Note: the PDK is modified. The flow below ran on ASAP7 with modified .lib files, in which the cells' delays, pin capacitances and power were randomly rescaled. The results are therefore not those of the original ASAP7. The other PDK files (.lef, .gds, wire RC) are unchanged.

**config.mk**
```make
export PLATFORM = asap7
export DESIGN_NAME = uart_reporter
export DESIGN_NICKNAME = d
export VERILOG_FILES = /design/src/rtl/uart_reporter.sv
export SDC_FILE = /design/constraint.sdc
export NUM_CORES = 1
export LEC_CHECK = 0
export BUFFER_PORTS_ARGS = -buffer_cell BUFx4_ASAP7_75t_R
export CORE_MARGIN = 0.75
export CORE_UTILIZATION = 55
export CORNER = TC
export CTS_CLUSTER_SIZE = 12
export DETAILED_ROUTE_END_ITERATION = 8
export PLACE_DENSITY = 0.78
export SLEW_MARGIN = 40
export SYNTH_ARGS = -nofsm -noshare
export SYNTH_HDL_FRONTEND = slang
export SYNTH_SLANG_ARGS = --single-unit
export TC_NLDM_LIB_FILES = /design/modified/asap7sc7p5t_AO_RVT_TT_nldm_211120.lib /design/modified/asap7sc7p5t_INVBUF_RVT_TT_nldm_220122.lib /design/modified/asap7sc7p5t_OA_RVT_TT_nldm_211120.lib /design/modified/asap7sc7p5t_SIMPLE_RVT_TT_nldm_211120.lib /design/modified/asap7sc7p5t_SEQ_RVT_TT_nldm_220123.lib
```
**constraint.sdc**
```tcl
# times in ps, capacitances in fF
create_clock -name clk -period 570 [get_ports clk]
set_clock_uncertainty 5 [all_clocks]
set_input_delay 142.5 -clock clk [delete_from_list [all_inputs] [get_ports clk]]
set_output_delay 142.5 -clock clk [all_outputs]
set_load 1 [all_outputs]
```
**src/rtl/uart_reporter.sv**
```systemverilog
// Game-event reporter: buffers events, converts values to zero-padded ASCII decimal and sends <letter><digits>CR LF.
// Latency: first pulse 3 + up to DIGITS*10 cycles after accept; backpressure: evt_ready low only when the FIFO is full.

module sync_fifo #(
    parameter int W     = 8,
    parameter int DEPTH = 4
) (
    input  logic         clk,
    input  logic         rst,
    input  logic         in_vld,
    input  logic [W-1:0] in_dat,
    input  logic         out_rdy,
    output logic [W-1:0] out_dat,
    output logic         full,
    output logic         empty
);
    localparam int AW = $clog2(DEPTH);
    localparam logic [AW:0] FULL_CNT = (AW+1)'(DEPTH);

    logic [W-1:0]  mem [DEPTH];
    logic [AW-1:0] wr_ptr;
    logic [AW-1:0] rd_ptr;
    logic [AW:0]   count;
    logic          do_push;
    logic          do_pop;

    assign full    = (count == FULL_CNT);
    assign empty   = (count == '0);
    assign do_pop  = out_rdy && !empty;
    assign do_push = in_vld && (!full || do_pop);
    assign out_dat = mem[rd_ptr];

    always_ff @(posedge clk or posedge rst) begin
        if (rst) begin
            wr_ptr <= '0;
            rd_ptr <= '0;
            count  <= '0;
        end else begin
            if (do_push) wr_ptr <= wr_ptr + 1'b1;
            if (do_pop)  rd_ptr <= rd_ptr + 1'b1;
            case ({do_push, do_pop})
                2'b10:   count <= count + 1'b1;
                2'b01:   count <= count - 1'b1;
                default: ;
            endcase
        end
    end

    always_ff @(posedge clk) begin
        if (do_push) mem[wr_ptr] <= in_dat;
    end
endmodule

module uart_reporter #(
    parameter int FIFO_DEPTH = 4,
    parameter int VALUE_W    = 16,
    parameter int DIGITS     = 5
) (
    input  logic               clk,
    input  logic               reset,
    input  logic               evt_valid,
    input  logic [2:0]         evt_code,
    input  logic [VALUE_W-1:0] evt_value,
    output logic               evt_ready,
    output logic               transmit,
    output logic [7:0]         tx_byte,
    input  logic               is_transmitting,
    output logic               busy,
    output logic [7:0]         drop_cnt
);
    function automatic longint unsigned pow10(input int e);
        longint unsigned r;
        r = 1;
        for (int i = 0; i < e; i++) r = r * 10;
        return r;
    endfunction

    function automatic logic [7:0] letter_of(input logic [2:0] code);
        case (code)
            3'd0:    return 8'h53;
            3'd1:    return 8'h4C;
            3'd2:    return 8'h56;
            3'd3:    return 8'h47;
            3'd4:    return 8'h48;
            3'd5:    return 8'h50;
            3'd6:    return 8'h4E;
            default: return 8'h3F;
        endcase
    endfunction

    localparam longint unsigned MAX_VAL = pow10(DIGITS) - 1;
    localparam int CONV_W = $clog2(MAX_VAL + 1);
    localparam int REM_W  = (CONV_W > VALUE_W) ? CONV_W : VALUE_W;
    localparam int DPOS_W = (DIGITS > 1) ? $clog2(DIGITS) : 1;
    localparam int IDX_W  = $clog2(DIGITS + 3);
    localparam logic [DPOS_W-1:0] LAST_DPOS = DPOS_W'(DIGITS - 1);
    localparam logic [IDX_W-1:0]  LAST_IDX  = IDX_W'(DIGITS + 2);
    localparam logic [IDX_W-1:0]  CR_IDX    = IDX_W'(DIGITS + 1);
    localparam logic [IDX_W-1:0]  DIG_END   = IDX_W'(DIGITS);

    typedef struct packed {
        logic [2:0]         code;
        logic [VALUE_W-1:0] value;
    } evt_t;

    typedef enum logic [2:0] {
        IDLE, LOAD, CONV, ISSUE, WAIT_START, WAIT_DONE
    } state_t;

    state_t            state_q, state_n;
    evt_t              evt_in, head, ev_q;
    logic              fifo_full, fifo_empty, pop;
    logic [REM_W-1:0]  place_tbl [DIGITS];
    logic [REM_W-1:0]  place;
    logic [REM_W-1:0]  rem_q;
    logic [DPOS_W-1:0] dpos_q;
    logic [3:0]        dval_q;
    logic [7:0]        digit_q [DIGITS];
    logic [7:0]        letter_q;
    logic [IDX_W-1:0]  idx_q;
    logic [1:0]        guard_q;
    logic [7:0]        line_byte;
    logic              digit_done;

    assign evt_in = '{code: evt_code, value: evt_value};

    sync_fifo #(.W($bits(evt_t)), .DEPTH(FIFO_DEPTH)) u_fifo (
        .clk     (clk),
        .rst     (reset),
        .in_vld  (evt_valid && evt_ready),
        .in_dat  (evt_in),
        .out_rdy (pop),
        .out_dat (head),
        .full    (fifo_full),
        .empty   (fifo_empty)
    );

    for (genvar g = 0; g < DIGITS; g++) begin : g_place
        assign place_tbl[g] = REM_W'(pow10(DIGITS - 1 - g));
    end

    assign place      = place_tbl[dpos_q];
    assign digit_done = (rem_q < place);

    always_comb begin
        line_byte = letter_q;
        if (idx_q == '0)           line_byte = letter_q;
        else if (idx_q <= DIG_END) line_byte = digit_q[DPOS_W'(idx_q - 1'b1)];
        else if (idx_q == CR_IDX)  line_byte = 8'h0D;
        else                       line_byte = 8'h0A;
    end

    always_ff @(posedge clk or posedge reset) begin
        if (reset) state_q <= IDLE;
        else       state_q <= state_n;
    end

    always_comb begin
        state_n = state_q;
        case (state_q)
            IDLE:       if (!fifo_empty) state_n = LOAD;
            LOAD:       state_n = CONV;
            CONV:       if (digit_done && dpos_q == LAST_DPOS) state_n = ISSUE;
            ISSUE:      if (!is_transmitting) state_n = WAIT_START;
            // Guard timeout keeps a missed busy edge from stalling the line.
            WAIT_START: if (is_transmitting || guard_q == 2'd3) state_n = WAIT_DONE;
            WAIT_DONE:  if (!is_transmitting) state_n = (idx_q == LAST_IDX) ? IDLE : ISSUE;
            default:    state_n = IDLE;
        endcase
    end

    always_comb begin
        evt_ready = !fifo_full;
        pop       = (state_q == IDLE) && !fifo_empty;
        transmit  = (state_q == WAIT_START) && (guard_q == 2'd0);
        busy      = (state_q != IDLE) || !fifo_empty;
    end

    always_ff @(posedge clk or posedge reset) begin
        if (reset) begin
            ev_q     <= '0;
            letter_q <= '0;
            rem_q    <= '0;
            dpos_q   <= '0;
            dval_q   <= '0;
            idx_q    <= '0;
            guard_q  <= '0;
            tx_byte  <= '0;
            for (int i = 0; i < DIGITS; i++) digit_q[i] <= 8'h30;
        end else begin
            case (state_q)
                IDLE: if (!fifo_empty) ev_q <= head;
                LOAD: begin
                    letter_q <= letter_of(ev_q.code);
                    rem_q    <= (64'(ev_q.value) > MAX_VAL) ? REM_W'(MAX_VAL) : REM_W'(ev_q.value);
                    dpos_q   <= '0;
                    dval_q   <= '0;
                    idx_q    <= '0;
                end
                CONV: begin
                    if (!digit_done) begin
                        rem_q  <= rem_q - place;
                        dval_q <= dval_q + 1'b1;
                    end else begin
                        digit_q[dpos_q] <= 8'h30 + {4'd0, dval_q};
                        dval_q          <= '0;
                        if (dpos_q != LAST_DPOS) dpos_q <= dpos_q + 1'b1;
                    end
                end
                ISSUE: if (!is_transmitting) begin
                    tx_byte <= line_byte;
                    guard_q <= '0;
                end
                WAIT_START: if (guard_q != 2'd3) guard_q <= guard_q + 1'b1;
                WAIT_DONE:  if (!is_transmitting && idx_q != LAST_IDX) idx_q <= idx_q + 1'b1;
                default: ;
            endcase
        end
    end

    always_ff @(posedge clk or posedge reset) begin
        if (reset)                                         drop_cnt <= '0;
        else if (evt_valid && !evt_ready && drop_cnt != 8'hFF) drop_cnt <= drop_cnt + 1'b1;
    end
endmodule

```
**asap7_excerpts/config.mk**
```make
# Excerpt of asap7/config.mk
# A value set with ?= is a default, which the design's own settings replace.
export DONT_USE_CELLS          = *x1p*_ASAP7* *xp*_ASAP7*
export DONT_USE_CELLS          += SDF* ICG*
export IO_PLACER_H             ?= M4
export IO_PLACER_V             ?= M5
export PLACE_DENSITY ?= 0.60
export MIN_ROUTING_LAYER       ?= M2
export MIN_CLK_ROUTING_LAYER   ?= M4
export MAX_ROUTING_LAYER       ?= M7
```
**asap7_excerpts/tech.lef**
```lef
# Excerpt of asap7/lef/asap7_tech_1x_201209.lef
LAYER M2
  TYPE ROUTING ;
  DIRECTION HORIZONTAL ;
  WIDTH 0.018 ;
  PITCH 0.045 0.036 ;
END M2
LAYER M3
  TYPE ROUTING ;
  DIRECTION VERTICAL ;
  PITCH 0.036 ;
  WIDTH 0.018 ;
END M3
LAYER M4
  TYPE ROUTING ;
  DIRECTION HORIZONTAL ;
  PITCH 0.048 ;
  WIDTH 0.024 ;
END M4
LAYER M5
  TYPE ROUTING ;
  DIRECTION VERTICAL ;
  PITCH 0.048 ;
  WIDTH 0.024 ;
END M5
LAYER M6
  TYPE ROUTING ;
  DIRECTION HORIZONTAL ;
  PITCH 0.064 ;
  WIDTH 0.032 ;
END M6
LAYER M7
  TYPE ROUTING ;
  DIRECTION VERTICAL ;
  PITCH 0.064 ;
  WIDTH 0.032 ;
  TYPE ROUTING ;
  DIRECTION VERTICAL ;
END M7
# Excerpt of asap7/lef/asap7sc7p5t_28_R_1x_220121a.lef
SITE asap7sc7p5t
  CLASS CORE ;
  SIZE 0.054 BY 0.270 ;
END asap7sc7p5t
```
**asap7_excerpts/setRC.tcl**
```tcl
# Excerpt of asap7/setRC.tcl
# kohm/um and fF/um, for estimates until the routed wires are extracted.
set_layer_rc -layer M2 -resistance 4.62311E-02 -capacitance 1.84542E-01
set_layer_rc -layer M3 -resistance 3.63251E-02 -capacitance 1.53955E-01
set_layer_rc -layer M4 -resistance 2.03083E-02 -capacitance 1.89434E-01
set_layer_rc -layer M5 -resistance 1.93005E-02 -capacitance 1.71593E-01
set_layer_rc -layer M6 -resistance 1.18619E-02 -capacitance 1.76146E-01
set_layer_rc -layer M7 -resistance 1.25311E-02 -capacitance 1.47030E-01
set_wire_rc -signal -resistance 3.23151E-02 -capacitance 1.73323E-01
set_wire_rc -clock -resistance 5.13971E-02 -capacitance 1.44549E-01
```
**asap7_excerpts/modified/cells.lib**
```liberty
/* Modified .lib (not the original ASAP7 values) */
/* Excerpt of the modified library that the flow read. Cells: for some kinds of gate, the type with
   the most instances after synthesis (run 1). Some cells of the worst setup path after layout (run
   1) are included. Some of that path's arcs have their delay table, with only the index points near
   the path's slews and loads. Where several tables fit an arc's edges, the slowest sets its delay;
   tables that set no delay on this path are left out. Further tables are examples, with their first
   few index points only. All files have the units and conditions of the first. Other cells,
   attributes and tables are omitted. */
/* /design/modified/asap7sc7p5t_AO_RVT_TT_nldm_211120.lib (modified) */
library (asap7sc7p5t_AO_RVT_TT_nldm_211120) {
  delay_model : table_lookup;
  capacitive_load_unit (1,ff);
  leakage_power_unit : "1pW";
  time_unit : "1ps";
  voltage_unit : "1V";
  nom_voltage : 0.7;
  lu_table_template (delay_template_7x7_x1) {
    variable_1 : input_net_transition;
    variable_2 : total_output_net_capacitance;
  }
  power_lut_template (power_template_7x7_x1) {
    variable_1 : input_transition_time;
    variable_2 : total_output_net_capacitance;
  }
  cell (AO21x1_ASAP7_75t_R) {
    area : 0.08748;
    leakage_power () {
      value : 175.933;
    }
    pin (Y) {
      direction : output;
      function : "(A1 * A2) + (B)";
      internal_power () {
        related_pin : "B";
        when : "(!A1 * !A2)";
        rise_power (power_template_7x7_x1) {
          index_1 ("5, 10");
          index_2 ("0.72, 1.44, 2.88");
          values ( \
            "0.0727718, 0.0756907, 0.0780804", \
            "0.0697766, 0.0725306, 0.0750082" \
          );
        }
      }
    }
    pin (A1) {
      direction : input;
      capacitance : 0.600507;
      rise_capacitance : 0.600507;
      fall_capacitance : 0.591277;
    }
    pin (A2) {
      direction : input;
      capacitance : 0.615622;
      rise_capacitance : 0.615622;
      fall_capacitance : 0.615179;
    }
    pin (B) {
      direction : input;
      capacitance : 0.616396;
      rise_capacitance : 0.609671;
      fall_capacitance : 0.616396;
    }
  }
  cell (AOI211x1_ASAP7_75t_R) {
    area : 0.17496;
    pin (Y) {
      direction : output;
      function : "(!A1 * !B * !C) + (!A2 * !B * !C)";
      timing () {
        related_pin : "B";
        timing_sense : negative_unate;
        timing_type : combinational;
        when : "(!A1 * A2 * !C)";
        cell_rise (delay_template_7x7_x1) {
          index_1 ("10, 20");
          index_2 ("0.72, 1.44, 2.88");
          values ( \
            "12.5006, 16.2572, 23.6688", \
            "14.6898, 18.4883, 25.8996" \
          );
        }
      }
    }
    pin (A1) {
      direction : input;
      capacitance : 0.88706;
      rise_capacitance : 0.87843;
      fall_capacitance : 0.88706;
    }
    pin (A2) {
      direction : input;
      capacitance : 0.977463;
      rise_capacitance : 0.960416;
      fall_capacitance : 0.977463;
    }
    pin (B) {
      direction : input;
      capacitance : 0.951126;
      rise_capacitance : 0.93632;
      fall_capacitance : 0.951126;
    }
    pin (C) {
      direction : input;
      capacitance : 1.04133;
      rise_capacitance : 1.04133;
      fall_capacitance : 1.04059;
    }
  }
}
/* /design/modified/asap7sc7p5t_INVBUF_RVT_TT_nldm_220122.lib (modified) */
library (asap7sc7p5t_INVBUF_RVT_TT_nldm_211120) {
  lu_table_template (delay_template_7x7_x1) {
    variable_1 : input_net_transition;
    variable_2 : total_output_net_capacitance;
  }
  cell (BUFx2_ASAP7_75t_R) {
    area : 0.0729;
    leakage_power () {
      value : 251.024;
    }
    pin (Y) {
      direction : output;
      function : "A";
      timing () {
        related_pin : "A";
        timing_sense : positive_unate;
        timing_type : combinational;
        cell_rise (delay_template_7x7_x1) {
          index_1 ("5, 10");
          index_2 ("1.44, 2.88");
          values ( \
            "10.6262, 12.7067", \
            "11.7417, 13.7784" \
          );
        }
      }
    }
    pin (A) {
      direction : input;
      capacitance : 0.45948;
      rise_capacitance : 0.45948;
      fall_capacitance : 0.459438;
    }
  }
  cell (INVx1_ASAP7_75t_R) {
    area : 0.04374;
    leakage_power () {
      value : 79.2961;
    }
    pin (Y) {
      direction : output;
      function : "!A";
      timing () {
        related_pin : "A";
        timing_sense : negative_unate;
        timing_type : combinational;
        cell_rise (delay_template_7x7_x1) {
          index_1 ("5, 10");
          index_2 ("0.72, 1.44");
          values ( \
            "6.90715, 9.84125", \
            "8.69936, 11.6159" \
          );
        }
      }
    }
    pin (A) {
      direction : input;
      capacitance : 0.576533;
      rise_capacitance : 0.576533;
      fall_capacitance : 0.576272;
    }
  }
}
/* /design/modified/asap7sc7p5t_OA_RVT_TT_nldm_211120.lib (modified) */
library (asap7sc7p5t_OA_RVT_TT_nldm_211120) {
  lu_table_template (delay_template_7x7_x1) {
    variable_1 : input_net_transition;
    variable_2 : total_output_net_capacitance;
  }
  cell (OA211x2_ASAP7_75t_R) {
    area : 0.11664;
    pin (Y) {
      direction : output;
      function : "(A1 * B * C) + (A2 * B * C)";
      timing () {
        related_pin : "A2";
        timing_sense : positive_unate;
        timing_type : combinational;
        cell_fall (delay_template_7x7_x1) {
          index_1 ("5, 10, 20");
          index_2 ("2.88, 5.76, 11.52");
          values ( \
            "22.3828, 26.3882, 33.1188", \
            "23.2127, 27.2101, 33.9854", \
            "25.0411, 29.0436, 35.8215" \
          );
        }
      }
    }
    pin (A1) {
      direction : input;
      capacitance : 0.624758;
      rise_capacitance : 0.618397;
      fall_capacitance : 0.624758;
    }
    pin (A2) {
      direction : input;
      capacitance : 0.661642;
      rise_capacitance : 0.661313;
      fall_capacitance : 0.661642;
    }
    pin (B) {
      direction : input;
      capacitance : 0.504079;
      rise_capacitance : 0.504079;
      fall_capacitance : 0.496063;
    }
    pin (C) {
      direction : input;
      capacitance : 0.517701;
      rise_capacitance : 0.517701;
      fall_capacitance : 0.506696;
    }
  }
  cell (OA21x2_ASAP7_75t_R) {
    area : 0.10206;
    leakage_power () {
      value : 218.721;
    }
    pin (Y) {
      direction : output;
      function : "(A1 * B) + (A2 * B)";
    }
    pin (A1) {
      direction : input;
      capacitance : 0.709996;
      rise_capacitance : 0.700346;
      fall_capacitance : 0.709996;
    }
    pin (A2) {
      direction : input;
      capacitance : 0.74866;
      rise_capacitance : 0.747423;
      fall_capacitance : 0.74866;
    }
    pin (B) {
      direction : input;
      capacitance : 0.732997;
      rise_capacitance : 0.732997;
      fall_capacitance : 0.723342;
    }
  }
}
/* /design/modified/asap7sc7p5t_SIMPLE_RVT_TT_nldm_211120.lib (modified) */
library (asap7sc7p5t_SIMPLE_RVT_TT_nldm_211120) {
  lu_table_template (delay_template_7x7_x1) {
    variable_1 : input_net_transition;
    variable_2 : total_output_net_capacitance;
  }
  power_lut_template (power_template_7x7_x1) {
    variable_1 : input_transition_time;
    variable_2 : total_output_net_capacitance;
  }
  cell (AND2x2_ASAP7_75t_R) {
    area : 0.08748;
    leakage_power () {
      value : 277.104;
    }
    pin (Y) {
      direction : output;
      function : "(A * B)";
    }
    pin (A) {
      direction : input;
      capacitance : 0.405994;
      rise_capacitance : 0.405994;
      fall_capacitance : 0.394887;
    }
    pin (B) {
      direction : input;
      capacitance : 0.44211;
      rise_capacitance : 0.441861;
      fall_capacitance : 0.44211;
    }
  }
  cell (AND3x1_ASAP7_75t_R) {
    area : 0.08748;
    pin (Y) {
      direction : output;
      function : "(A * B * C)";
      timing () {
        related_pin : "C";
        timing_sense : positive_unate;
        timing_type : combinational;
        cell_rise (delay_template_7x7_x1) {
          index_1 ("10, 20");
          index_2 ("5.76, 11.52");
          values ( \
            "41.6719, 62.2536", \
            "43.2196, 63.7964" \
          );
        }
      }
    }
    pin (A) {
      direction : input;
      capacitance : 0.495394;
      rise_capacitance : 0.494846;
      fall_capacitance : 0.495394;
    }
    pin (B) {
      direction : input;
      capacitance : 0.464533;
      rise_capacitance : 0.464533;
      fall_capacitance : 0.454525;
    }
    pin (C) {
      direction : input;
      capacitance : 0.463924;
      rise_capacitance : 0.463924;
      fall_capacitance : 0.452993;
    }
  }
  cell (AND5x1_ASAP7_75t_R) {
    area : 0.11664;
    pin (Y) {
      direction : output;
      function : "(A * B * C * D * E)";
      timing () {
        related_pin : "C";
        timing_sense : positive_unate;
        timing_type : combinational;
        cell_fall (delay_template_7x7_x1) {
          index_1 ("20, 40, 80");
          index_2 ("5.76, 11.52");
          values ( \
            "38.6752, 55.5914", \
            "44.7233, 61.6469", \
            "53.9169, 70.7878" \
          );
        }
      }
    }
    pin (A) {
      direction : input;
      capacitance : 0.432981;
      rise_capacitance : 0.431376;
      fall_capacitance : 0.432981;
    }
    pin (B) {
      direction : input;
      capacitance : 0.392836;
      rise_capacitance : 0.392836;
      fall_capacitance : 0.383863;
    }
    pin (C) {
      direction : input;
      capacitance : 0.392057;
      rise_capacitance : 0.392057;
      fall_capacitance : 0.382104;
    }
    pin (D) {
      direction : input;
      capacitance : 0.393265;
      rise_capacitance : 0.393265;
      fall_capacitance : 0.382424;
    }
    pin (E) {
      direction : input;
      capacitance : 0.42422;
      rise_capacitance : 0.42422;
      fall_capacitance : 0.412537;
    }
  }
  cell (FAx1_ASAP7_75t_R) {
    area : 0.20412;
    leakage_power () {
      value : 205.823;
    }
    pin (CON) {
      direction : output;
      function : "(!A * !B) + (!A * !CI) + (!B * !CI)";
      timing () {
        related_pin : "A";
        timing_sense : negative_unate;
        timing_type : combinational;
        cell_rise (delay_template_7x7_x1) {
          index_1 ("5, 10");
          index_2 ("0.72, 1.44, 2.88");
          values ( \
            "13.2119, 17.0876, 24.7965", \
            "14.3124, 18.2251, 25.9246" \
          );
        }
      }
    }
    pin (SN) {
      direction : output;
      function : "(A * B * !CI) + (A * !B * CI) + (!A * B * CI) + (!A * !B * !CI)";
    }
    pin (A) {
      direction : input;
      capacitance : 2.32024;
      rise_capacitance : 2.31558;
      fall_capacitance : 2.32024;
    }
    pin (B) {
      direction : input;
      capacitance : 2.53582;
      rise_capacitance : 2.53474;
      fall_capacitance : 2.53582;
    }
    pin (CI) {
      direction : input;
      capacitance : 1.89796;
      rise_capacitance : 1.89522;
      fall_capacitance : 1.89796;
    }
  }
  cell (NAND2x1_ASAP7_75t_R) {
    area : 0.08748;
    leakage_power () {
      value : 76.6378;
    }
    pin (Y) {
      direction : output;
      function : "(!A) + (!B)";
    }
    pin (A) {
      direction : input;
      capacitance : 1.0595;
      rise_capacitance : 1.0595;
      fall_capacitance : 1.02075;
    }
    pin (B) {
      direction : input;
      capacitance : 1.05965;
      rise_capacitance : 1.05806;
      fall_capacitance : 1.05965;
    }
  }
  cell (NAND3x1_ASAP7_75t_R) {
    area : 0.16038;
    pin (Y) {
      direction : output;
      function : "(!A) + (!B) + (!C)";
      timing () {
        related_pin : "B";
        timing_sense : negative_unate;
        timing_type : combinational;
        cell_fall (delay_template_7x7_x1) {
          index_1 ("10, 20");
          index_2 ("1.44, 2.88");
          values ( \
            "9.50304, 12.7499", \
            "11.275, 14.7358" \
          );
        }
      }
    }
    pin (A) {
      direction : input;
      capacitance : 1.38413;
      rise_capacitance : 1.38296;
      fall_capacitance : 1.38413;
    }
    pin (B) {
      direction : input;
      capacitance : 1.34855;
      rise_capacitance : 1.34855;
      fall_capacitance : 1.29167;
    }
    pin (C) {
      direction : input;
      capacitance : 1.29256;
      rise_capacitance : 1.29256;
      fall_capacitance : 1.23031;
    }
  }
  cell (NOR2x1_ASAP7_75t_R) {
    area : 0.08748;
    leakage_power () {
      value : 70.574;
    }
    pin (Y) {
      direction : output;
      function : "(!A * !B)";
      timing () {
        related_pin : "A";
        timing_sense : negative_unate;
        timing_type : combinational;
        cell_rise (delay_template_7x7_x1) {
          index_1 ("5, 10, 20");
          index_2 ("0.72, 1.44");
          values ( \
            "7.78677, 10.1407", \
            "9.04829, 11.4208", \
            "11.0512, 13.6912" \
          );
        }
      }
      internal_power () {
        related_pin : "B";
        rise_power (power_template_7x7_x1) {
          index_1 ("5, 10, 20");
          index_2 ("0.72, 1.44");
          values ( \
            "0.218958, 0.223249", \
            "0.212016, 0.218619", \
            "0.20725, 0.210768" \
          );
        }
      }
    }
    pin (A) {
      direction : input;
      capacitance : 1.05143;
      rise_capacitance : 1.01193;
      fall_capacitance : 1.05143;
    }
    pin (B) {
      direction : input;
      capacitance : 1.06804;
      rise_capacitance : 1.06804;
      fall_capacitance : 1.06545;
    }
  }
  cell (OR2x6_ASAP7_75t_R) {
    area : 0.17496;
    pin (Y) {
      direction : output;
      function : "(A) + (B)";
      timing () {
        related_pin : "A";
        timing_sense : positive_unate;
        timing_type : combinational;
        cell_rise (delay_template_7x7_x1) {
          index_1 ("40, 80, 160");
          index_2 ("2.88, 5.76");
          values ( \
            "28.7798, 31.3034", \
            "36.7924, 39.4916", \
            "47.8836, 50.8593" \
          );
        }
      }
    }
    pin (A) {
      direction : input;
      capacitance : 0.925252;
      rise_capacitance : 0.925252;
      fall_capacitance : 0.924687;
    }
    pin (B) {
      direction : input;
      capacitance : 0.912657;
      rise_capacitance : 0.892519;
      fall_capacitance : 0.912657;
    }
  }
  cell (OR3x1_ASAP7_75t_R) {
    area : 0.08748;
    leakage_power () {
      value : 107.677;
    }
    pin (Y) {
      direction : output;
      function : "(A) + (B) + (C)";
    }
    pin (A) {
      direction : input;
      capacitance : 0.538273;
      rise_capacitance : 0.538273;
      fall_capacitance : 0.536365;
    }
    pin (B) {
      direction : input;
      capacitance : 0.503286;
      rise_capacitance : 0.492986;
      fall_capacitance : 0.503286;
    }
    pin (C) {
      direction : input;
      capacitance : 0.503547;
      rise_capacitance : 0.492285;
      fall_capacitance : 0.503547;
    }
  }
  cell (TIEHIx1_ASAP7_75t_R) {
    area : 0.04374;
    leakage_power () {
      value : 1.35909;
    }
    pin (H) {
      direction : output;
      function : "1";
    }
  }
  cell (XNOR2x2_ASAP7_75t_R) {
    area : 0.16038;
    leakage_power () {
      value : 354.805;
    }
    pin (Y) {
      direction : output;
      function : "(A * B) + (!A * !B)";
      timing () {
        related_pin : "A";
        timing_sense : positive_unate;
        timing_type : combinational;
        when : "B";
        cell_rise (delay_template_7x7_x1) {
          index_1 ("5, 10");
          index_2 ("1.44, 2.88, 5.76");
          values ( \
            "22.791, 26.6373, 33.2426", \
            "23.9926, 27.8385, 34.4451" \
          );
        }
      }
    }
    pin (A) {
      direction : input;
      capacitance : 1.11855;
      rise_capacitance : 1.11365;
      fall_capacitance : 1.11855;
    }
    pin (B) {
      direction : input;
      capacitance : 1.0814;
      rise_capacitance : 1.0814;
      fall_capacitance : 0.961135;
    }
  }
}
/* /design/modified/asap7sc7p5t_SEQ_RVT_TT_nldm_220123.lib (modified) */
library (asap7sc7p5t_SEQ_RVT_TT_nldm_220123) {
  lu_table_template (delay_template_7x7) {
    variable_1 : input_net_transition;
    variable_2 : total_output_net_capacitance;
  }
  power_lut_template (passive_power_template_7x1) {
    variable_1 : input_transition_time;
  }
  cell (DFFASRHQNx1_ASAP7_75t_R) {
    area : 0.37908;
    leakage_power () {
      value : 288.555;
    }
    pin (QN) {
      direction : output;
      function : "IQN";
      timing () {
        related_pin : "CLK";
        timing_sense : non_unate;
        timing_type : rising_edge;
        cell_rise (delay_template_7x7) {
          index_1 ("10, 20, 40");
          index_2 ("5.76, 11.52, 23.04, 46.08");
          values ( \
            "72.7546, 94.6053, 136.008, 217.936", \
            "75.7773, 97.6464, 138.909, 221.111", \
            "80.7976, 102.645, 144.049, 225.978" \
          );
        }
      }
    }
    pin (CLK) {
      direction : input;
      capacitance : 0.518447;
      rise_capacitance : 0.518447;
      fall_capacitance : 0.516428;
      internal_power () {
        when : "(!D * !RESETN * !SETN * !QN)";
        rise_power (passive_power_template_7x1) {
          index_1 ("5, 10");
          values ( \
            "0.240313, 0.237697" \
          );
        }
      }
    }
    pin (D) {
      direction : input;
      capacitance : 0.62908;
      rise_capacitance : 0.62908;
      fall_capacitance : 0.625806;
    }
    pin (RESETN) {
      direction : input;
      capacitance : 0.828565;
      rise_capacitance : 0.828565;
      fall_capacitance : 0.825803;
    }
    pin (SETN) {
      direction : input;
      capacitance : 1.20898;
      rise_capacitance : 1.20651;
      fall_capacitance : 1.20898;
    }
    ff (IQN,IQNN) {
      clear : "!SETN";
      clocked_on : "CLK";
      next_state : "!D";
      preset : "!RESETN";
    }
  }
}
```
(results with the modified .lib)
The excerpt's cells in the synthesized netlist (run 1)
- cells by type (cell type ; number ; area of all instances (µm²)):
    AO21x1 ; 135 ; 11.810
    NOR2x1 ; 103 ; 9.010
    DFFASRHQNx1 ; 100 ; 37.908
    INVx1 ; 80 ; 3.499
    NAND2x1 ; 79 ; 6.911
    BUFx2 ; 60 ; 4.374
    OA21x2 ; 50 ; 5.103
    AND2x2 ; 45 ; 3.937
    OR3x1 ; 37 ; 3.237
    OA211x2 ; 34 ; 3.966
    AND3x1 ; 34 ; 2.974
    XNOR2x2 ; 23 ; 3.689
    NAND3x1 ; 3 ; 0.481
    AND5x1 ; 2 ; 0.233
    FAx1 ; 1 ; 0.204
    AOI211x1 ; 1 ; 0.175
    OR2x6 ; 1 ; 0.175
    TIEHIx1 ; 1 ; 0.044
    other types (28) ; 219 ; 39.774
    all cells ; 1008 ; 137.504

Slew, load and delay along the final worst setup path (run 1)
With extracted wires. A load is pins plus wire; the timer also models wire resistance, so a delay can differ from the table's value at that load.
- path kind: flip-flop to flip-flop
- clock arrival at the launching flip-flop: 47.6 ps
- arcs (cell type ; arc ; edge in and out ; wire delay to the input (ps) ; input transition (ps) ; output load (fF) ; cell delay (ps) ; arrival at the output (ps)):
    DFFASRHQNx1 ; CLK->QN ; rise->rise ; 0.0 ; 11.2 ; 15.88 ; 108.3 ; 155.9
    OR2x6 ; A->Y ; rise->rise ; 4.1 ; 142.0 ; 4.46 ; 46.9 ; 206.9
    AND3x1 ; C->Y ; rise->rise ; 0.1 ; 16.0 ; 7.06 ; 46.7 ; 253.7
    OR2x2 ; A->Y ; rise->rise ; 1.0 ; 62.9 ; 1.40 ; 32.3 ; 287.0
    NAND3x1 ; B->Y ; rise->fall ; 0.1 ; 11.6 ; 1.70 ; 10.3 ; 297.5
    OA211x2 ; A2->Y ; fall->fall ; 0.2 ; 13.0 ; 4.31 ; 25.5 ; 323.1
    OA21x2 ; A1->Y ; fall->fall ; 0.5 ; 16.8 ; 10.17 ; 26.3 ; 350.0
    OR2x2 ; B->Y ; fall->fall ; 1.7 ; 28.5 ; 14.07 ; 47.9 ; 399.5
    AND5x1 ; C->Y ; fall->fall ; 4.1 ; 57.0 ; 1.07 ; 34.8 ; 438.4
    AOI211x1 ; B->Y ; fall->rise ; 0.1 ; 10.4 ; 0.69 ; 12.4 ; 451.0
- arrival time: 451.0 ps
- required time: 595.4 ps
- slack: 144.4 ps

(results with the modified .lib)
==> flow_summary_export.csv, run 1 <==
group,metric,value,unit
yosys,ys_types,46,
floorplan,die_area,300,um2
drt,wl_m2,968,um
cts,clockBufferDepth,2,
floorplan,pin_count,42,
cts,htree_levels,4,
min_path,hold_path_depth,1,
yosys,synth_warnings,1,
timing,setup_viol,0,
yosys,seq_area_frac_synth,43.7,%
floorplan,fp.dieH,17.3,um
cts,cts-resized-gates,0,
yosys,yosys-top-cells-count,"AO21x1, NOR2x1, DFFASRHQNx1, INVx1, NAND2x1",
finish,final_cell_area,151,um2
drt,wirelength,2440,um
timing,rsz0062_at_grt,"no",
cts,cts_hold_buf,0,
cts,cts_tree,"done",
timing,holdWs,44.3,ps
yosys,synth_area_leaders,"DFFASRHQNx1, DFFHQNx1, AO21x1",
global_route,grt_pass1_vias,8176,
timing,fin_crit,426,ps
place,port_buffers,40,
yosys,avgSynthCellArea,0.136,um2
global_route,track_usage,10.0,%
power_and_ir_drop,vdd_drop_max,3.85,mV
global_route,grt_pass1_wl,3970,um
power_and_ir_drop,p_total,1.88,mW
drt,drtPass1Iterations,4,
setup_path,worstReg2RegEnd,"rem_q[13]$_DFFE_PP0P_",
yosys,ys_ff_latch,176,
yosys,synthCells,1008,
min_path,hold_end,"tx_byte[5]$_DFFE_PP0P_",
setup_path,startpoint_type,"register",
setup_path,crit_type,"reg -> reg",
timing,finalSetupTns,0,ps
cts,worstSkewPairLatency,50,ps
finish,layout-drive-gt1-share,23.9,%
place,gp_congestion,0.564,
drt,wl_per_cell,1.98,um
floorplan,rows,58,
floorplan,core_area,247,um2
min_path,hold_path.class,"reg -> reg",
power_and_ir_drop,p_per_area,12400,mW/mm2
drt,drtIter0Drc,210,
finish,fillers,1267,
setup_path,cp_max_fo,16,
setup_path,crit_arrival,451,ps
yosys,yosysTopAreaCell,"DFFASRHQNx1",
yosys,synthFlopType,"DFFASRHQNx1",
power_and_ir_drop,p_leak,143,nW
timing,worst_pin_slew,184,ps
yosys,yosysMostFrequentCell,"AO21x1",
drt,drc,0,
timing,finalHoldViolCount,0,
timing,maxSlewViolCount,0,
setup_path,end_kind,"register",
global_route,grt_max_degree,46,
cts,cts-root-buf,"BUFx4",
finish,area_growth,10.1,%
setup_path,startpoint,"dpos_q[0]$_DFFE_PP0P_",
place,dpl_cell_area,145,um2
setup_path,r2r-start,"dpos_q[0]$_DFFE_PP0P_",
floorplan,die_w,17.3,um
place,dp_hpwl,1660,um
cts,cts_setup_buffers,0,
yosys,async_reset_ff_share,56.8,%
drt,m3_length,1250,um
drt,wl_m4,192,um
yosys,synth_top_area_share,27.6,%
timing,slew-limit-headroom,42.4,%
drt,avgViaCountPerCell,7.31,
drt,num_vias,9040,
timing,finalCritPeriodShare,74.7,%
cts,cts_sinks,176,
floorplan,start_util,55.7,%
finish,antenna_cells,0,
cts,clk_pin_slew,12,ps
drt,drtAntennaViolNets,0,
finish,final_nets,1132,
setup_path,required,595,ps
outcome,status,"finished clean",
setup_path,r2r_cells,9,
flow_run,max_cap_violations,0,
cts,cts_buffers,17,
yosys,synth_area,138,um2
min_path,hold_path.startpoint,"tx_byte[5]$_DFFE_PP0P_",
global_route,grt-ovfl-total,0,
setup_path,rrSetupSlack,144,ps
timing,fmax,2350,MHz
[layout by cell type (no fill, tap or decap), types with 37 or more instances in the layout]
| cell | count |
|---|---|
| OA21x2 | 50 |
| TIEHIx1 | 100 |
| NAND2x1 | 79 |
| AND2x2 | 45 |
| DFFHQNx1 | 76 |
| BUFx4 | 41 |
| DFFASRHQNx1 | 100 |
| INVx1 | 79 |
| AO21x1 | 135 |
| NOR2x1 | 103 |
| OR3x1 | 37 |
[worst max-delay path by stage]
stage                        endpoint  slack [ps]  cells past startpoint
2_1_floorplan  digit_q[0]$_DFFE_PP0P_         120                      1
3_3_place_gp    rem_q[13]$_DFFE_PP0P_         155                      9
3_5_place_dp    rem_q[13]$_DFFE_PP0P_         151                      9
4_1_cts         rem_q[14]$_DFFE_PP0P_         150                     12
5_1_grt         rem_q[14]$_DFFE_PP0P_         137                     12
6_report        rem_q[13]$_DFFE_PP0P_         144                      9
[worst max-delay path: stages (launching register included)]
cell and delay [ps]:
DFFASRHQNx1 108, OR2x6 47, AND3x1 47, OR2x2 32, NAND3x1 10, OA211x2 25, OA21x2 26, OR2x2 48
AND5x1 35, AOI211x1 12
[power breakdown]
group,switching (mW),internal [mW],total [mW]
clock,0.168,0.117,0.285
combinational,0.519,0.357,0.876
sequential,0.167,0.550,0.717
[flip-flops by register name, summed over array words and instances (netlist names)]
name,flops
u_fifo.rd_ptr,2
u_fifo.wr_ptr,2
ev_q,19
u_fifo.mem,76
u_fifo.count,3
idx_q,3
dpos_q,3
guard_q,2
state_q,3
letter_q,7
drop_cnt,8
digit_q,20
tx_byte,7
rem_q,17
dval_q,4
[stage by stage]
stage               utilization (%)  cells  worst slack [ps]
floorplan                         -   1107               120
global placement               58.4   1200               155
detailed placement             58.8   1205               151
CTS                            61.3   1237               150
global route                   61.3   1237               137
finish                         61.3   1237               144
[cells by family after synthesis]
family / share of synthesized area [%]
compound gates: 23.8
buf+inv: 6.96
xor+xnor: 3.05
other cells: 0.0636
fa+ha+maj: 0.148
flops: 43.7
simple gates: 22.3
[per-layer routing]
layer / vias up / global-route usage (%) / part of all wire, %
M1: 3513 / - / -
M2: 5005 / 24.4 / 40
M3: 472 / 20.4 / 51
M4: 50 / 2.16 / 7.9
M5: 0 / 2.13 / 1.6
M6: 0 / 0 / 0
M7: - / 0 / 0
[final cells by class]
| cell class | count | area, um2 | area share, % |
|---|---|---|---|
| multi-input combinational | 677 | 67.8 | 44.8 |
| sequential | 176 | 60.1 | 39.7 |
| timing repair buffer | 53 | 5.92 | 3.91 |
| tie | 101 | 4.42 | 2.92 |
| inverter | 82 | 3.65 | 2.41 |
| tap | 116 | 3.38 | 2.24 |
| clock buffer | 17 | 3.37 | 2.23 |
| clock inverter | 15 | 2.74 | 1.81 |
Note: power is estimated with default switching activity, not from simulation.
==> run 2, diff against run 1 <==
Settings changed: ABC_AREA set to 1, PLACE_DENSITY 0.78 to 0.81.
Clock period 570 ps to 384 ps, I/O delays scaled along.
(results with the modified .lib)
==> flow_summary_export.csv, run 2 <==
group,metric,value,unit
yosys,synthSimpleGateAreaFrac,20.7,%
outcome,status,"finished clean",
yosys,avgSynthCellArea,0.133,um2
timing,finalSetupTns,0,ps
timing,setup_viol,0,
global_route,grt-ovfl-total,0,
cts,htree_levels,4,
drt,drtIter0Drc,211,
yosys,synth-compound-area-share,26.3,%
global_route,grt_pass1_wl,4000,um
setup_path,crit_type,"reg -> reg",
drt,drtPass1Iterations,3,
global_route,grt_pass1_vias,8439,
yosys,synth_fa_ha_area_share,0.234,%
yosys,yosysMostFrequentCell,"AO21x1",
global_route,use_m2,24.3,%
timing,fmax,2950,MHz
yosys,synth_warnings,1,
place,pre_cts_slack,49.5,ps
drt,wl_per_cell,1.80,um
timing,holdWs,43.2,ps
global_route,grt_use_m4,1.66,%
yosys,yosysTopAreaCell,"DFFASRHQNx1",
yosys,ys_ff_latch,176,
global_route,grt_use_m3,19.9,%
yosys,seq_area_frac_synth,41.9,%
finish,final_core_util,61.9,%
timing,finalCritPeriodShare,88.3,%
drt,num_vias,9217,
cts,cts-resized-gates,0,
setup_path,crit_chain,"BUFx3 -> INVx2 -> NAND2x1 -> INVx1 -> FAx1 -> INVx1 -> AOI21x1 -> AOI21x1 -> OAI21x1 -> NAND2x1 -> OAI21x1 -> AND2x2 -> NOR2x1 -> OAI21x1",
drt,drc,0,
floorplan,start_util,56.0,%
cts,cts_buffers,17,
finish,area_growth,10.6,%
cts,cts_hold_buf,0,
floorplan,rows,59,
yosys,synth_top_area_share,26.4,%
cts,worstSkewPairLatency,51,ps
power_and_ir_drop,p_per_area,19600,mW/mm2
finish,final_nets,1222,
min_path,hold_path.class,"reg -> reg",
yosys,ys_types,39,
timing,worst_pin_slew,158,ps
cts,cts_tree,"done",
setup_path,cp_max_fo,14,
place,port_buffers,40,
finish,antenna_cells,0,
cts,cts_sinks,176,
cts,cts_setup_buffers,0,
floorplan,fp.dieH,17.7,um
power_and_ir_drop,vdd_drop_max,7.55,mV
finish,largest-register,"u_fifo.mem",
drt,wirelength,2390,um
timing,finalHoldViolCount,0,
setup_path,crit_buf_inv,4,
setup_path,end_kind,"register",
yosys,synth_comb_area_leader,"compound AO/OA/AOI/OAI gates",
place,dp_hpwl,1720,um
timing,maxSlewViolCount,0,
setup_path,crit_family,"buffers and inverters",
global_route,grt_max_degree,101,
yosys,async_reset_ff_share,56.8,%
yosys,synth_area,143,um2
setup_path,max_stage_delay,47,ps
flow_run,max_cap_violations,0,
yosys,synthFlopType,"DFFASRHQNx1",
floorplan,die_w,17.7,um
finish,final_common_cell,"AO21x1",
cts,cts-root-buf,"BUFx4",
floorplan,core_area,256,um2
cts,clk_pin_slew,12,ps
place,gp_congestion,0.585,
drt,avgViaCountPerCell,6.94,
timing,rsz0062_at_grt,"no",
setup_path,crit_top_cell,"OAI21x1",
finish,layout-drive-gt1-share,18.7,%
finish,top_regs,"u_fifo.mem x76, digit_q x20, ev_q x19",
yosys,synth_area_leaders,"DFFASRHQNx1, DFFHQNx1, OAI21x1",
power_and_ir_drop,p_total,3.11,mW
floorplan,pin_count,42,
yosys,yosys-top-cells-count,"AO21x1, INVx1, NOR2x1, OAI21x1, DFFASRHQNx1",
setup_path,startpoint_type,"register",
setup_path,crit_slowest_cell,"DFFASRHQNx1",
timing,fin_ws,44.8,ps
setup_path,crit_arrival,364,ps
timing,slew-limit-headroom,50.6,%
global_route,top_usage_layer,"M2",
floorplan,die_area,312,um2
yosys,synth_xor_xnor_area_share,2.79,%
setup_path,required,409,ps
drt,drtAntennaViolNets,0,
cts,clockBufferDepth,2,
global_route,track_usage,9.79,%
finish,largest_reg_flops,76,
yosys,synthCells,1077,
finish,layout_common_cells,"AO21x1, INVx1, NOR2x1",
power_and_ir_drop,p_leak,146,nW
timing,fin_crit,339,ps
[run 2: worst paths after layout]
path / startpoint / end / slack (ps) / cells after the start
setup / recovery: dpos_q[2]$_DFFE_PP0P_ / rem_q[14]$_DFFE_PP0P_ / 45 / 14
min in group asynchronous: reset / tx_byte[4]$_DFFE_PP0P_ / 60 / 3
max in group asynchronous: reset / rem_q[7]$_DFFE_PP0P_ / 256 / 3
setup reg to reg: dpos_q[2]$_DFFE_PP0P_ / rem_q[14]$_DFFE_PP0P_ / 45 / 14
hold / removal: tx_byte[4]$_DFFE_PP0P_ / tx_byte[4]$_DFFE_PP0P_ / 43 / 1
hold reg to reg: tx_byte[4]$_DFFE_PP0P_ / tx_byte[4]$_DFFE_PP0P_ / 43 / 1
[run 2: power by group]
part / internal, mW / switching (mW) / total [mW]
Sequential: 0.822 / 0.201 / 1.02
Combinational: 0.549 / 1.09 / 1.64
Clock: 0.177 / 0.262 / 0.439
[run 2: area by class of cell]
type / instances / area [um2]
tie cells: 101 / 4.42
clock buffers: 17 / 3.37
well taps: 118 / 3.44
flip-flops and latches: 176 / 60.1
multi-input cells: 701 / 71.9
inverters: 140 / 6.36
repair buffers: 61 / 6.04
clock inverters: 15 / 3.19
fillers: 1275 / 97.6
[run 2: worst register-to-register path: cells and delay by family (launching register included)]
| family | cells | stage delay (ps) |
|---|---|---|
| simple gates | 4 | 70 |
| flops | 1 | 47 |
| fa+ha+maj | 1 | 29 |
| compound gates | 5 | 70 |
| buf+inv | 4 | 98 |
[run 2: stage by stage]
stage / std cells / area (um2)
after CTS: 1329 / 159
final: 1329 / 159
after floorplan: 1176 / 148
after detailed placement: 1297 / 152
after global routing: 1329 / 159
after global placement: 1297 / 152
[run 2: routing by layer]
| layer | vias up | wire length [um] |
|---|---|---|
| M1 | 3646 | - |
| M6 | 0 | 0 |
| M5 | 0 | 43 |
| M2 | 5141 | 977 |
| M4 | 57 | 162 |
| M7 | - | 0 |
| M3 | 373 | 1210 |
[run 2: kinds of logic after synthesis]
logic type,Yosys count
AO/OA/AOI/OAI,357
XOR/XNOR,25
adder cells (fa/ha/maj),2
buffers and inverters,198
flip-flops,176
other,2
AND/OR/NAND/NOR,317
==> run 3, diff against run 2 <==
Settings changed: PLACE_DENSITY 0.81 to 0.78.
Clock period 384 ps to 320 ps, I/O delays scaled along.
(results with the modified .lib)
==> flow_summary_export.csv, run 3 (synthesized netlist as in run 2, its figures left out) <==
group,metric,value,unit
setup_path,required,346,ps
global_route,grt_pass1_vias,8714,
flow_run,max_cap_violations,0,
setup_path,crit_arrival,335,ps
timing,fmax,3230,MHz
finish,final_cell_area,162,um2
setup_path,crit_type,"reg -> reg",
setup_path,end_kind,"register",
setup_path,startpoint,"dpos_q[0]$_DFFE_PP0P_",
min_path,hold_path.startpoint,"is_transmitting",
drt,num_vias,9328,
place,gp_congestion,0.567,
outcome,status,"finished clean",
power_and_ir_drop,vdd_drop_max,8.97,mV
min_path,hold_path.class,"in -> reg",
cts,worstSkewPairLatency,51,ps
place,port_buffers,40,
power_and_ir_drop,p_leak,158,nW
drt,drc,0,
global_route,grt_pass1_wl,4150,um
global_route,track_usage,10.2,%
cts,cts_hold_buf,0,
finish,largest-register,"u_fifo.mem",
finish,largest_reg_flops,76,
timing,worst_pin_slew,139,ps
setup_path,cp_max_fo,14,
timing,finalHoldViolCount,0,
drt,wl_per_cell,1.81,um
cts,clk_pin_slew,13,ps
timing,maxSlewViolCount,0,
floorplan,die_w,17.7,um
timing,fin_crit,309,ps
drt,drtPass1Iterations,4,
floorplan,fp.dieH,17.7,um
cts,cts_tree,"done",
timing,finalCritPeriodShare,96.6,%
cts,cts_sinks,176,
drt,drtIter0Drc,200,
drt,drtAntennaViolNets,0,
cts,clockBufferDepth,2,
cts,htree_levels,4,
finish,final_nets,1251,
finish,area_growth,13.0,%
power_and_ir_drop,p_total,3.83,mW
timing,slew-limit-headroom,56.4,%
finish,top_regs,"u_fifo.mem x76, digit_q x20, ev_q x19",
finish,antenna_cells,0,
finish,layout_common_cells,"AO21x1, INVx1, NOR2x1",
floorplan,core_area,256,um2
floorplan,die_area,312,um2
setup_path,r2r-start,"dpos_q[0]$_DFFE_PP0P_",
finish,layout-drive-gt1-share,20.6,%
floorplan,pin_count,42,
global_route,grt-ovfl-total,0,
floorplan,rows,59,
place,dpl_cell_area,154,um2
setup_path,startpoint_type,"register",
cts,cts-root-buf,"BUFx4",
finish,final_common_cell,"AO21x1",
floorplan,start_util,56.0,%
power_and_ir_drop,p_per_area,23600,mW/mm2
drt,wirelength,2460,um
cts,cts_buffers,17,
drt,avgViaCountPerCell,6.87,
place,dp_hpwl,1800,um
global_route,grt_max_degree,61,
timing,setup_viol,0,
## run 3: cell count changes in the layout (fill, tap and decap cells not counted), moves of 2 or more
| cell | change |
|---|---|
| BUFx3 | +23 |
| BUFx6f | +5 |
| CKINVDCx6p67 | -2 |
| INVx11 | +3 |
| INVx13 | +5 |
| INVx5 | -3 |
| INVx8 | -4 |
## run 3: area by class of cell
cell class	count	area, um2
clock buffers	17	3.37
clock inverters	15	3.65
fillers	1246	94.3
inverters	140	6.36
multi-input cells	701	71.9
flip-flops and latches	176	60.1
well taps	118	3.44
tie cells	101	4.42
repair buffers	90	8.89
## run 3: worst max-delay path: stages (launching register included)
cell,delay (ps)
DFFASRHQNx1,56
BUFx6f,18
INVx8,12
NOR2x2,15
OAI21x1,18
INVx1,11
AO21x1,28
OAI21x1,14
INVx2,10
OAI21x1,7
AOI21x1,14
BUFx3,17
OAI21x1,8
BUFx4f,21
NAND2x1,15
OAI21x1,9
## run 3: worst paths after layout
kind | to | slack [ps] | depth (start not counted)
worst max register to register | rem_q[15]$_DFFE_PP0P_ | 11 | 15
worst max-delay path | rem_q[15]$_DFFE_PP0P_ | 11 | 15
worst min-delay path | state_q[0]$_DFFE_PP0P_ | 40 | 3
max in group asynchronous | digit_q[32]$_DFFE_PP0P_ | 188 | 3
min in group asynchronous | u_fifo.count[1]$_DFFE_PP0P_ | 49 | 2
worst min register to register | tx_byte[3]$_DFFE_PP0P_ | 43 | 1
## run 3: metal layers
layer / routed length (um) / part of all wire (%) / global-route usage, %
M2: 951 / 39 / 25.2
M3: 1270 / 52 / 21.2
M5: 38 / 1.5 / 1.80
M7: 0 / 0 / 0
M6: 0 / 0 / 0
M4: 200 / 8.1 / 1.73
## run 3: stage by stage
stage	setup WS, ps	util (%)	hold slack [ps]	setup TNS [ps]	cells
floorplan	23.8	-	42.5	0	1176
global placement	3.67	60.2	43.6	0	1319
detailed placement	-0.197	60.2	44.3	-0.338	1319
CTS	1.86	63.1	38.1	0	1355
global route	-1.31	63.2	35.9	-1.31	1358
finish	10.7	63.2	39.7	0	1358
## run 3: report_power, final
| part | total, mW | internal, mW | switching (mW) |
|---|---|---|---|
| combinational | 2.06 | 0.704 | 1.36 |
| sequential | 1.20 | 0.985 | 0.212 |
| clock | 0.574 | 0.222 | 0.352 |
## run 3: repair_timing
action                     4_1_cts  5_1_grt
resized for setup                1        1
gates cloned                     0        0
setup buffers                    4        3
pin swaps                        1        1
setup endpoints to repair        4       10
